## src/rtl/fifo_burst_reader.sv

```systemverilog
// Read-side burst consumer for the asynchronous FIFO: pops burst_len words and
// replays them on a valid/ready stream with a last marker and XOR checksum.
module fifo_burst_reader #(
   parameter int DATA_WIDTH = 8,
   parameter int LEN_WIDTH  = 5
) (
   input  logic                  r_clk,
   input  logic                  r_rst,
   input  logic                  start,
   input  logic [LEN_WIDTH-1:0]  burst_len,
   input  logic                  fifo_empty,
   input  logic [DATA_WIDTH-1:0] fifo_data,
   output logic                  fifo_r_en,
   output logic [DATA_WIDTH-1:0] out_data,
   output logic                  out_valid,
   input  logic                  out_ready,
   output logic                  out_last,
   output logic                  busy,
   output logic                  done,
   output logic [DATA_WIDTH-1:0] checksum
);

   typedef enum logic [1:0] {IDLE, READ, DRAIN, DONE} state_e;

   state_e                state_q, state_d;
   logic [LEN_WIDTH-1:0]  len_q, len_d;
   logic [LEN_WIDTH-1:0]  issued_q, issued_d;
   logic [LEN_WIDTH-1:0]  xfer_q, xfer_d;
   logic [DATA_WIDTH-1:0] checksum_q, checksum_d;
   logic [DATA_WIDTH-1:0] head_q, head_d;
   logic [DATA_WIDTH-1:0] tail_q, tail_d;
   logic [1:0]            count_q, count_d;
   logic                  inflight_q, inflight_d;

   logic                  pop;
   logic [2:0]            credit_used;
   logic [LEN_WIDTH-1:0]  issued_inc;
   logic [LEN_WIDTH-1:0]  xfer_inc;

   assign out_valid   = (count_q != 2'd0);
   assign pop         = out_valid && out_ready;
   assign out_data    = head_q;
   assign checksum    = checksum_q;
   assign busy        = (state_q != IDLE);
   assign issued_inc  = issued_q + LEN_WIDTH'(1);
   assign xfer_inc    = xfer_q + LEN_WIDTH'(1);
   // Words leave the buffer in order, so the head is word number xfer_q + 1.
   assign out_last    = out_valid && (xfer_inc == len_q);
   // Slots already committed next cycle: buffered plus in flight, minus the one leaving now.
   assign credit_used = 3'(count_q) + 3'(inflight_q) - 3'(pop);

   // NOTE: every variable gets its default before the case, so no path can infer a latch.
   always_comb begin
      state_d    = state_q;
      len_d      = len_q;
      issued_d   = issued_q;
      xfer_d     = xfer_q;
      checksum_d = checksum_q;
      fifo_r_en  = 1'b0;
      done       = 1'b0;

      if (pop) begin
         xfer_d     = xfer_inc;
         checksum_d = checksum_q ^ head_q;
      end

      case (state_q)
         IDLE: begin
            if (start) begin
               len_d      = burst_len;
               issued_d   = '0;
               xfer_d     = '0;
               checksum_d = '0;
               if (burst_len == '0) state_d = DONE;
               else                 state_d = READ;
            end
         end
         READ: begin
            fifo_r_en = !fifo_empty && (issued_q < len_q) && (credit_used < 3'd2);
            if (fifo_r_en) begin
               issued_d = issued_inc;
               if (issued_inc == len_q) state_d = DRAIN;
            end
         end
         DRAIN: begin
            if (pop && (xfer_inc == len_q)) state_d = DONE;
         end
         DONE: begin
            done    = 1'b1;
            state_d = IDLE;
         end
         default: state_d = IDLE;
      endcase
   end

   // Two-slot skid buffer: head drives the stream, tail holds the overflow word.
   always_comb begin
      head_d     = head_q;
      tail_d     = tail_q;
      count_d    = count_q;
      inflight_d = fifo_r_en;

      case ({inflight_q, pop})
         2'b10: begin
            if (count_q == 2'd0) head_d = fifo_data;
            else                 tail_d = fifo_data;
            count_d = count_q + 2'd1;
         end
         2'b01: begin
            if (count_q == 2'd2) head_d = tail_q;
            count_d = count_q - 2'd1;
         end
         2'b11: begin
            if (count_q == 2'd2) begin
               head_d = tail_q;
               tail_d = fifo_data;
            end else begin
               head_d = fifo_data;
            end
         end
         default: ;
      endcase
   end

   // NOTE: the buffer slots are reset too, since out_data must read 0 out of reset.
   always_ff @(posedge r_clk or negedge r_rst) begin
      if (!r_rst) begin
         state_q    <= IDLE;
         len_q      <= '0;
         issued_q   <= '0;
         xfer_q     <= '0;
         checksum_q <= '0;
         head_q     <= '0;
         tail_q     <= '0;
         count_q    <= 2'd0;
         inflight_q <= 1'b0;
      end else begin
         state_q    <= state_d;
         len_q      <= len_d;
         issued_q   <= issued_d;
         xfer_q     <= xfer_d;
         checksum_q <= checksum_d;
         head_q     <= head_d;
         tail_q     <= tail_d;
         count_q    <= count_d;
         inflight_q <= inflight_d;
      end
   end

endmodule

```

## config.mk

```make
export PLATFORM = ihp-sg13g2
export DESIGN_NAME = fifo_burst_reader
export DESIGN_NICKNAME = d
export VERILOG_FILES = /design/src/rtl/fifo_burst_reader.sv
export SDC_FILE = /design/constraint.sdc
export NUM_CORES = 1
export LEC_CHECK = 0
export ABC_CLOCK_PERIOD_IN_PS = 1600
export BUFFER_PORTS_ARGS = -buffer_cell sg13g2_buf_2
export CAP_MARGIN = 40
export CELL_PAD_IN_SITES_DETAIL_PLACEMENT = 0
export CELL_PAD_IN_SITES_GLOBAL_PLACEMENT = 1
export CORE_UTILIZATION = 34
export CTS_CLUSTER_SIZE = 5
export DETAILED_ROUTE_END_ITERATION = 8
export HOLD_SLACK_MARGIN = 0.15
export PLACE_DENSITY_LB_ADDON = 0.1
export SLEW_MARGIN = 20
export SYNTH_ARGS = -nofsm -noshare
export SYNTH_HDL_FRONTEND = slang
export SYNTH_SLANG_ARGS = --single-unit
```

## constraint.sdc

```tcl
create_clock -name r_clk -period 1.6 [get_ports r_clk]
set_input_delay 0.16 -clock r_clk [delete_from_list [all_inputs] [get_ports r_clk]]
set_output_delay 0.16 -clock r_clk [all_outputs]
set_load 0.05 [all_outputs]
```

* Word-level counts from Yosys, hierarchy flattened
Cells that the tools add are included.
** Word-level totals
- Bits in registers :: 44
- Word-level logic and storage cells :: 80
- Input bits :: 18
- Output and inout bits :: 21
** Cells by class
- Bitwise logic cells :: 1
- Muxes and demuxes :: 25
- Reduce and logical (&&, ||, !) cells :: 20
- Equality and inequality tests :: 17
- Order comparisons :: 2
- Add/sub/neg operators :: 6
** Operator list (number)
- $mux 8 :: 8
- $mux 5 :: 5
- $pmux 8 s3 :: 1
- $ne 2x2->1 const B :: 8
- $pmux 8 s2 :: 1
- $add 5x1->5 const B :: 2
- $eq 2x2->1 const B :: 5
- $eq 5x5->1 :: 2
- $mux 2 :: 5
- $pmux 5 s2 :: 1
- $reduce_bool 2->1 :: 5
- $reduce_and 3->1 :: 3
- $pmux 2 s4 :: 1
- $xor 8x8->8 :: 1
- $logic_and 1x1->1 :: 5
- $logic_not 5->1 :: 1
- $lt 5x5->1 :: 1
- $eq 2x1->1 const B :: 2
- $logic_not 2->1 :: 2
- $pmux 2 s2 :: 1
- $reduce_and 4->1 :: 1
- $add 2x1->3 :: 1
- $lt 3x2->1 const B :: 1
- $reduce_bool 3->1 :: 1
- other kinds (6) :: 7

* Longest topological paths before layout
Gate-level depths: netlist (run 1).
- Depth in word-level cells :: 7
- Gate-level depth with buffers :: 9
- Mapped depth without buffers :: 6

* Worst setup path after synthesis (run 1)
OpenSTA, ideal clock, no wires.
- Path type :: reg2reg
- Start :: register issued_q[0]
- End :: register issued_q[1]
- Path buffers :: 1
- Setup time :: 0.126 ns
- Required time :: 1.474 ns
- Period minus slack after synthesis :: 1.518 ns
- Arrival time :: 1.391 ns
- Stages on the path, launching flop included :: 8
- Slack :: 0.082 ns
- Cell sequence :: dfrbpq_1 buf_8 nand2b_1 a221oi_1 a221oi_1 nor4_2 or2_2 a22oi_1
** On the way
- Word-level cells in the longest chain between the ends :: 5
- Elaborated cells on any way between the ends :: 8
- Classes of those cells :: add/sub (1); order compare (1); eq/ne (1); mux (2); reduce/logical (3)
** RTL lines
- from (decl) :: RTL line 27 : logic [LEN_WIDTH-1:0] issued_q, issued_d;
- from (signal assigned) :: RTL line 140 : issued_q <= issued_d;
- $lt 5x5->1 :: RTL line 79 : fifo_r_en = !fifo_empty && (issued_q < len_q) && (credit_used < 3'd2);
- $logic_and 1x1->1 (2 in series) :: RTL line 79
- $ne 2x2->1 (no line)
- $reduce_and 3->1 (no line)
Several ways; a longest one is shown, not always the timed one. The select of a mux whose other input is x is not followed.
A chain may end at the register's enable or synchronous reset.

* Worst setup path after layout (run 1)
- Start :: register issued_q[3]
- End :: register issued_q[4]
The elaborated chain is that of the path after synthesis.

==> impl_summary.md, run 1 <==
Die
The vertical extent of the die is 147 µm. The horizontal extent of the die is 147 µm. The number of core rows is 29. The floorplan step defined a core boundary enclosing 0.0122 mm².

The I/O pin total is 39. The tap cell count is 0. The effective utilization at floorplan is 34.9%. The die covers 0.0216 mm².

Routing
The detailed router finished its first iteration with 47 violations. The routed design has 8060 µm of wire. Detailed routing inserted a total of 1,856 vias. The number of antenna-violating nets in the routed design is 0.

Dividing the detail-routed wire length by the instance count gives 24.5 µm. The amount of wire on Metal4 after detailed routing is 29 µm. The remaining design rule violation count is 0. Dividing the detail-routed via count by the number of cells gives 5.64. The pre-antenna-repair detailed-routing pass consisted of 4 iterations.

The Metal2 layer wirelength in the final routing is 4340 µm. The Metal3 wire length is 3690 µm.

Critical path
On the critical path, the stage with the largest delay is an instance of a221oi_1. Data arrives at the worst endpoint at 1570 ps. The sort of element at the end of the critical path is a flip-flop.

Along the worst path, the maximum fanout reaches 6. The startpoint identified for the worst register-to-register timing path is issued_q[3]. STA classifies the critical path startpoint as a flip-flop. Traced cell by cell, the critical path runs through nor2b_1 -> a221oi_1 -> a221oi_1 -> nor4_2 -> buf_2 -> buf_1 -> or2_2 -> o21ai_1. The path depth of the worst reg2reg path is 8. The register-to-register setup slack is 130 ps. The endpoint required time on the critical path is 1700 ps. The worst register-to-register path ends at issued_q[4].

The kind of critical path is flip-flop to flip-flop. The cell that appears most often on the critical path is a221oi_1. The stage delay of the slowest cell on the critical path is 300 ps.

CTS
The number of buffers created by CTS is 9. The library cell used as clock root buffer is buf_4. The clock passes through at most 2 buffers. CTS saw 44 sinks. TritonCTS built the clock tree. The H-tree was split into 3 levels. The clock reaches the later pin of the worst-skew pair after 230 ps.

The clock transition at the registers of the reported paths is 50 ps.

Status
The run finished with clean final reports.

Timing
In the final timing run, aggregate negative setup slack is 0 ps. Setup repair after global routing left no endpoint under its margin. The final-report hold violation count was 0. The share of the clock period used by the worst path is 91.7%. The maximum clock rate is 681 MHz. In this run the tightest slew margin relative to its limit is 79.7%. Setup violations remaining at the end of the flow were counted as 0. The final count of pins violating max slew is 0. The worst path meets setup with 132 ps of slack. The number of max-fanout violations in the final report is 0.

The worst path needs 1470 ps of the cycle, external delays included. The final worst clock skew is 4.54 ps. Hold timing on the final database bottoms out at a slack of 210 ps. At the pin with the least slew margin, the transition time is 508 ps.

Power and ir drop
The standby leakage power is 0.472 µW. The maximum ir drop on the vdd rail is 6090 µV. The ratio of total power to cell area is 942 mW/mm². The post-layout total power is 4780 µW.

Logic synthesis
After synthesis, the mean cell area works out to 16.9 µm². The largest area contributor in the synthesized netlist is dfrbpq_1. Summing the areas of all compound-gate instances in the mapped netlist gives 10.4% of the synthesized area. The number of nets produced by synthesis is 270. The sequential element share of the synthesized area is 50.7%. The dominant combinational cell family by area after synthesis is simple AND/OR/NAND/NOR gates.

The portion of synthesized cell area occupied by the leading cell type is 50.7%. The number of library cell types mapped by synthesis is 30. The count of synthesis-stage warnings from yosys is 1. The post-synthesis share of cell area spent on and, or, nand and nor gates is 21.6%.

After synthesis the netlist holds a flip-flop and latch count of 44. In this run the cell area of the synthesized design comes to 0.00425 mm². By area the synthesized netlist is led by dfrbpq_1 51%, mux2_1 6.4%, nand2_1 4.6%.

Of the total synthesized cell area, the portion taken by XOR and XNOR cells is 6.82%. The mux share of post-synthesis cell area is 6.40%. In the synthesized netlist, the number of instances is 252.

Hold path
The launch point of the worst hold path is start. The hold path endpoint is issued_q[0]. The tightest min-delay check is of the input port to flip-flop type. The number of cells on the worst hold path is 4.

GRT
The aggregate global-route resource usage is 5.38%. Entering global routing, the biggest net connects 9 pins. For this run the aggregate overflow at the end of global routing stands at 0. The initial antenna violation count came to 0.

The first global-routing pass estimated 12,800 µm of wire. The via count of the first global-routing pass was 2,013.

Flow run
Across the run, the number of max-cap violations was 0.

Finish
The number of antenna diodes in the final layout is 0. The area growth from synthesis to final layout is 19.2%. The number of nets in the final layout is 345. Cells fill 41.6% of the core in the end. The share of layout cells above drive strength 1 is 18.2%.

Placed design
Detailed placement finished with a half-perimeter wire length of 6090 µm. The port buffer count is 38. At the placement stage, the worst setup path has a slack of 202 ps. The final weighted congestion in routability-driven placement is 0.471.
-- per-layer routing --
layer   up-vias  GRT usage [%]  part of all wire, %
Metal1     1039              -                    -
Metal2      811           13.0                   54
Metal3        6           8.94                   46
Metal4        0              0                 0.36
Metal5        -              0                    0
-- cell families after synthesis --
kind of cell              Yosys count
DFF                                44
AOI/OAI and AO/OA                  45
xor gates and xnor gates           20
muxes                              15
and+or+nand+nor                   105
buffers and inverters              23
-- worst max-delay path, delay by kind of cell (launching register included) --
family	cells	cell delay, ps
AO/OA/AOI/OAI	3	450
buffers and inverters	2	220
flip-flops	1	250
AND/OR/NAND/NOR	3	410
-- where the power goes --
part	internal (µW)	total, µW	switching [µW]
combinational	774	1820	1040
clock	214	471	256
sequential	2190	2490	297
-- how the worst max path moves through the flow --
| stage | start | to | depth (start not counted) |
|---|---|---|---|
| 2_1_floorplan | issued_q[0] | issued_q[1] | 7 |
| 3_3_place_gp | issued_q[1] | fifo_r_en | 5 |
| 3_5_place_dp | issued_q[1] | fifo_r_en | 5 |
| 4_1_cts | xfer_q[0] | out_last | 6 |
| 5_1_grt | len_q[1] | out_last | 7 |
| 6_report | issued_q[3] | issued_q[4] | 8 |
-- what timing repair did --
action,CTS,global route
endpoints found under the setup margin,1,6
hold endpoints to repair,16,0
gates resized for setup,0,4
hold buffers,14,0
setup buffers,1,3
pin swaps,1,3
-- registers in the layout, summed over array words and instances (netlist names) --
name        count
out_data        8
xfer_q          5
checksum        8
count_q         2
len_q           5
tail_q          8
inflight_q      1
state_q         2
issued_q        5
-- through the flow --
stage,std cells,instance area [µm²]
finish,329,5070
global route,329,5070
CTS,326,5030
detailed placement,298,4640
global placement,298,4640
floorplan,252,4250
-- synthesized netlist by cell type --
master and instances:
buf_1 7, or2_2 1, xor2_1 13, nand2_1 27, nand4_1 1, buf_2 3, inv_1 11, buf_4 1
nand2b_2 1, and3_1 1, nand2b_1 10, nor4_1 3, nor2b_1 10, a21oi_1 15, or2_1 2, dfrbpq_1 44
nor2_1 22, buf_8 1, nand3_1 9, and2_1 6, a22oi_1 4, a221oi_1 4, mux2_1 15, or3_2 1
nor4_2 1, nor3_1 5, nand3b_1 5, a21oi_2 1, xnor2_1 7, o21ai_1 21
-- cells in the final DEF, fill, tap and decap left out, drive strengths merged, types with 5 or more instances in the layout --
cell type    instances
buf                 71
dfrbpq              44
nand2               27
nor2                22
o21ai               21
a21oi               16
inv                 15
mux2                15
dlygate4sd3         14
xor2                13
nand2b              11
nor2b               10
nand3                9
xnor2                7
and2                 6
nand3b               5
nor3                 5
-- cell type report --
cell class / instances / area (µm²)
Clock buffer: 9 / 131
Clock inverter: 4 / 21.8
Sequential cell: 44 / 2160
Timing Repair Buffer: 76 / 775
Inverter: 11 / 59.9
Multi-Input combinational cell: 185 / 1930
Fill cell: 767 / 7130
(Power assumes the default switching activity.)
==> run 2: changes to the inputs <==
--- a/config.mk
+++ b/config.mk
@@ -10,7 +10,7 @@
 export CAP_MARGIN = 40
 export CELL_PAD_IN_SITES_DETAIL_PLACEMENT = 0
 export CELL_PAD_IN_SITES_GLOBAL_PLACEMENT = 1
-export CORE_UTILIZATION = 34
+export CORE_UTILIZATION = 45
 export CTS_CLUSTER_SIZE = 5
 export DETAILED_ROUTE_END_ITERATION = 8
 export HOLD_SLACK_MARGIN = 0.15
==> impl_summary.md, run 2 (same netlist as run 1, synthesis figures left out) <==
Placed design
After legalization and detailed placement, the total HPWL measured 5800 µm. At the end of routability-driven placement, the weighted congestion stood at 0.484. Input and output buffers added on the ports amount to 38.

The post-placement worst setup slack is 255 ps. The number of instances in the placed design is 298.

Die
For this configuration, the core starts out at a cell density of 46.4%. From left edge to right edge, the die measures 132 µm. Row generation in the floorplan step produced 25 rows.

The total die area is 0.0175 mm². The I/O pin total is 39. The vertical extent of the die is 132 µm.

Tap insertion was completed with 0 tapcells. The area of the core is 0.00916 mm².

Routing
The post-detailed-route via-to-cell ratio is 5.71. The remaining design rule violation count is 0. The routed via count is 1,878. For this block, wires on Metal2 add up to 4180 µm. After the first detailed-routing iteration, the DRC count stood at 67. The highest metal layer carrying signal wires in the routed design is Metal4. The count of nets left with antenna violations once routing finished came out at 0.

Dividing the detail-routed wire length by the instance count gives 23.1 µm. The number of optimization iterations in the first detailed-route pass is 4. The Metal3 wire length is 3370 µm.

The amount of wire on Metal4 after detailed routing is 46 µm. The aggregate routed wire length is 7600 µm.

Power and ir drop
VDD sags by at most 6400 µV. The sequential share of power is 52.4%. The fraction of power consumed by the clock network is 9.6%. The analysis attributes to cell leakage a power of 0.281 µW. Net switching is 33.4% of the power. The part of the total power dissipated in combinational logic is 38.0%. The cell internal power dissipation is 3180 µW. The net switching power figure is 1600 µW. The ratio of total power to cell area is 942 mW/mm².

Hold path
The tightest min-delay check is of the input port to flip-flop type.

Flow run
Max-cap violations in this run came to 0.

CTS
The maximum buffer depth of the clock tree is 2. The tree is rooted in a buf_4. The number of buffers created by CTS is 9. The insertion delay of the later-clocked pin in the worst-skew pair is 230 ps. After clock tree synthesis, the clock-pin slew on the worst setup and hold paths is 50 ps.

For this design, the sink count on the clock tree is 44. The level count of the clock H-tree is 3. TritonCTS built the clock tree.

Finish
Relative to the synthesized area, the layout overhead comes to 19.3%. The most common library cell in the layout ignoring fill and taps is dfrbpq_1. The post-route netlist has 17.3% of its cells at a drive strength greater than 1. Once layout is complete, the cells apart from fillers number 329. The number of antenna repair diodes is 0. The number of nets in the final layout is 345.

The library cells used most frequently in the layout, excluding fill and tap cells, are 44 x dfrbpq_1, 39 x buf_2, 27 x nand2_1, 22 x nor2_1, 21 x o21ai_1.

Timing
For the final routed database, the setup TNS stands at 0 ps. The final worst clock skew is 4.57 ps. The post-route worst setup slack is 131 ps. The final-report hold violation count is 0. The worst pin sits at a relative slew slack of 87.6%. The measured slew at the worst slew-check pin is 312 ps.

The share of the clock period used by the worst path is 91.8%. The maximum clock rate is 681 MHz. After layout, the minimum clock period comes to 1470 ps. Setup violations remaining at the end of the flow were counted as 0. The final count of pins violating max slew is 0. The number of max-fanout violations in the final report is 0.

Critical path
The worst setup path is captured at an output port. In this run the worst path has a maximum fanout of 7. The worst setup path is of the flip-flop to output port kind. STA classifies the critical path startpoint as a flip-flop. At the worst endpoint, the required time is 1440 ps. Data arrives at the worst endpoint at 1310 ps.

GRT
The pin count of the biggest net entering global routing is 9. The initial antenna violation count was 0. Global routing used 6.38% of the available tracks. For this run the aggregate overflow at the end of global routing stands at 0. The via count of the first global-routing pass came to 2,008. The first-pass GRT wire length is 12,300 µm.

Status
The run finished with clean final reports.
[run 2: cell types whose count changed in the layout (fill, tap and decap cells not counted)]
cell,before,now
buf_2,41,39
dfrbpq_1,43,44
buf_1,18,20
buf_8,0,1
dfrbpq_2,1,0
buf_4,12,11
[run 2: worst max-delay path, cell delays in order (launching register included)]
cell      delay [ps]
dfrbpq_1         230
nand2b_2         130
a221oi_1         150
a221oi_1         170
nor4_2           200
buf_4            190
[run 2: cell type report]
cell class | instances | area, µm²
Timing Repair Buffer | 76 | 780
Inverter | 11 | 59.9
Clock inverter | 4 | 21.8
Fill cell | 521 | 4090
Clock buffer | 9 | 131
Sequential cell | 44 | 2160
Multi-Input combinational cell | 185 | 1930
[run 2: routing by layer]
layer / GRT usage [%] / vias to the layer above
Metal1: - / 1045
Metal2: 16.2 / 827
Metal3: 10.1 / 6
Metal4: 0 / 0
Metal5: 0 / -
[run 2: power groups by stage]
stage          clock (µW)  sequential, µW  combinational (µW)
4_1_cts               477            2510                1790
5_1_grt               522            2570                1990
2_1_floorplan           0            2720                1110
6_report              459            2510                1820
3_3_place_gp            0            2520                1740
3_5_place_dp            0            2530                1750
[run 2: final timing paths]
kind                             startpoint          end  slack, ps  cells past startpoint
max in group asynchronous             r_rst    xfer_q[2]        640                      4
worst min register to register  out_data[6]  out_data[6]        300                      2
min in group asynchronous             r_rst    tail_q[6]        480                      2
worst min-delay path                  start  issued_q[0]        190                      4
worst max register to register  issued_q[1]  issued_q[3]        200                      7
worst max-delay path            issued_q[1]    fifo_r_en        130                      5
[run 2: metrics by stage]
stage          cell area, µm²  utilization, %  hold slack, ps  power [µW]
2_1_floorplan            4250               -             256        3830
3_3_place_gp             4650            50.7             288        4260
3_5_place_dp             4650            50.7             293        4270
4_1_cts                  5040            55.0             186        4770
5_1_grt                  5080            55.4             192        5090
6_report                 5080            55.4             194        4780
[run 2: timing repair]
action	in CTS	in global routing
setup endpoints to repair	1	2
hold endpoints to repair	15	0
resized for setup	0	4
setup buffers	1	3
pin swaps	1	4
hold buffers	14	0
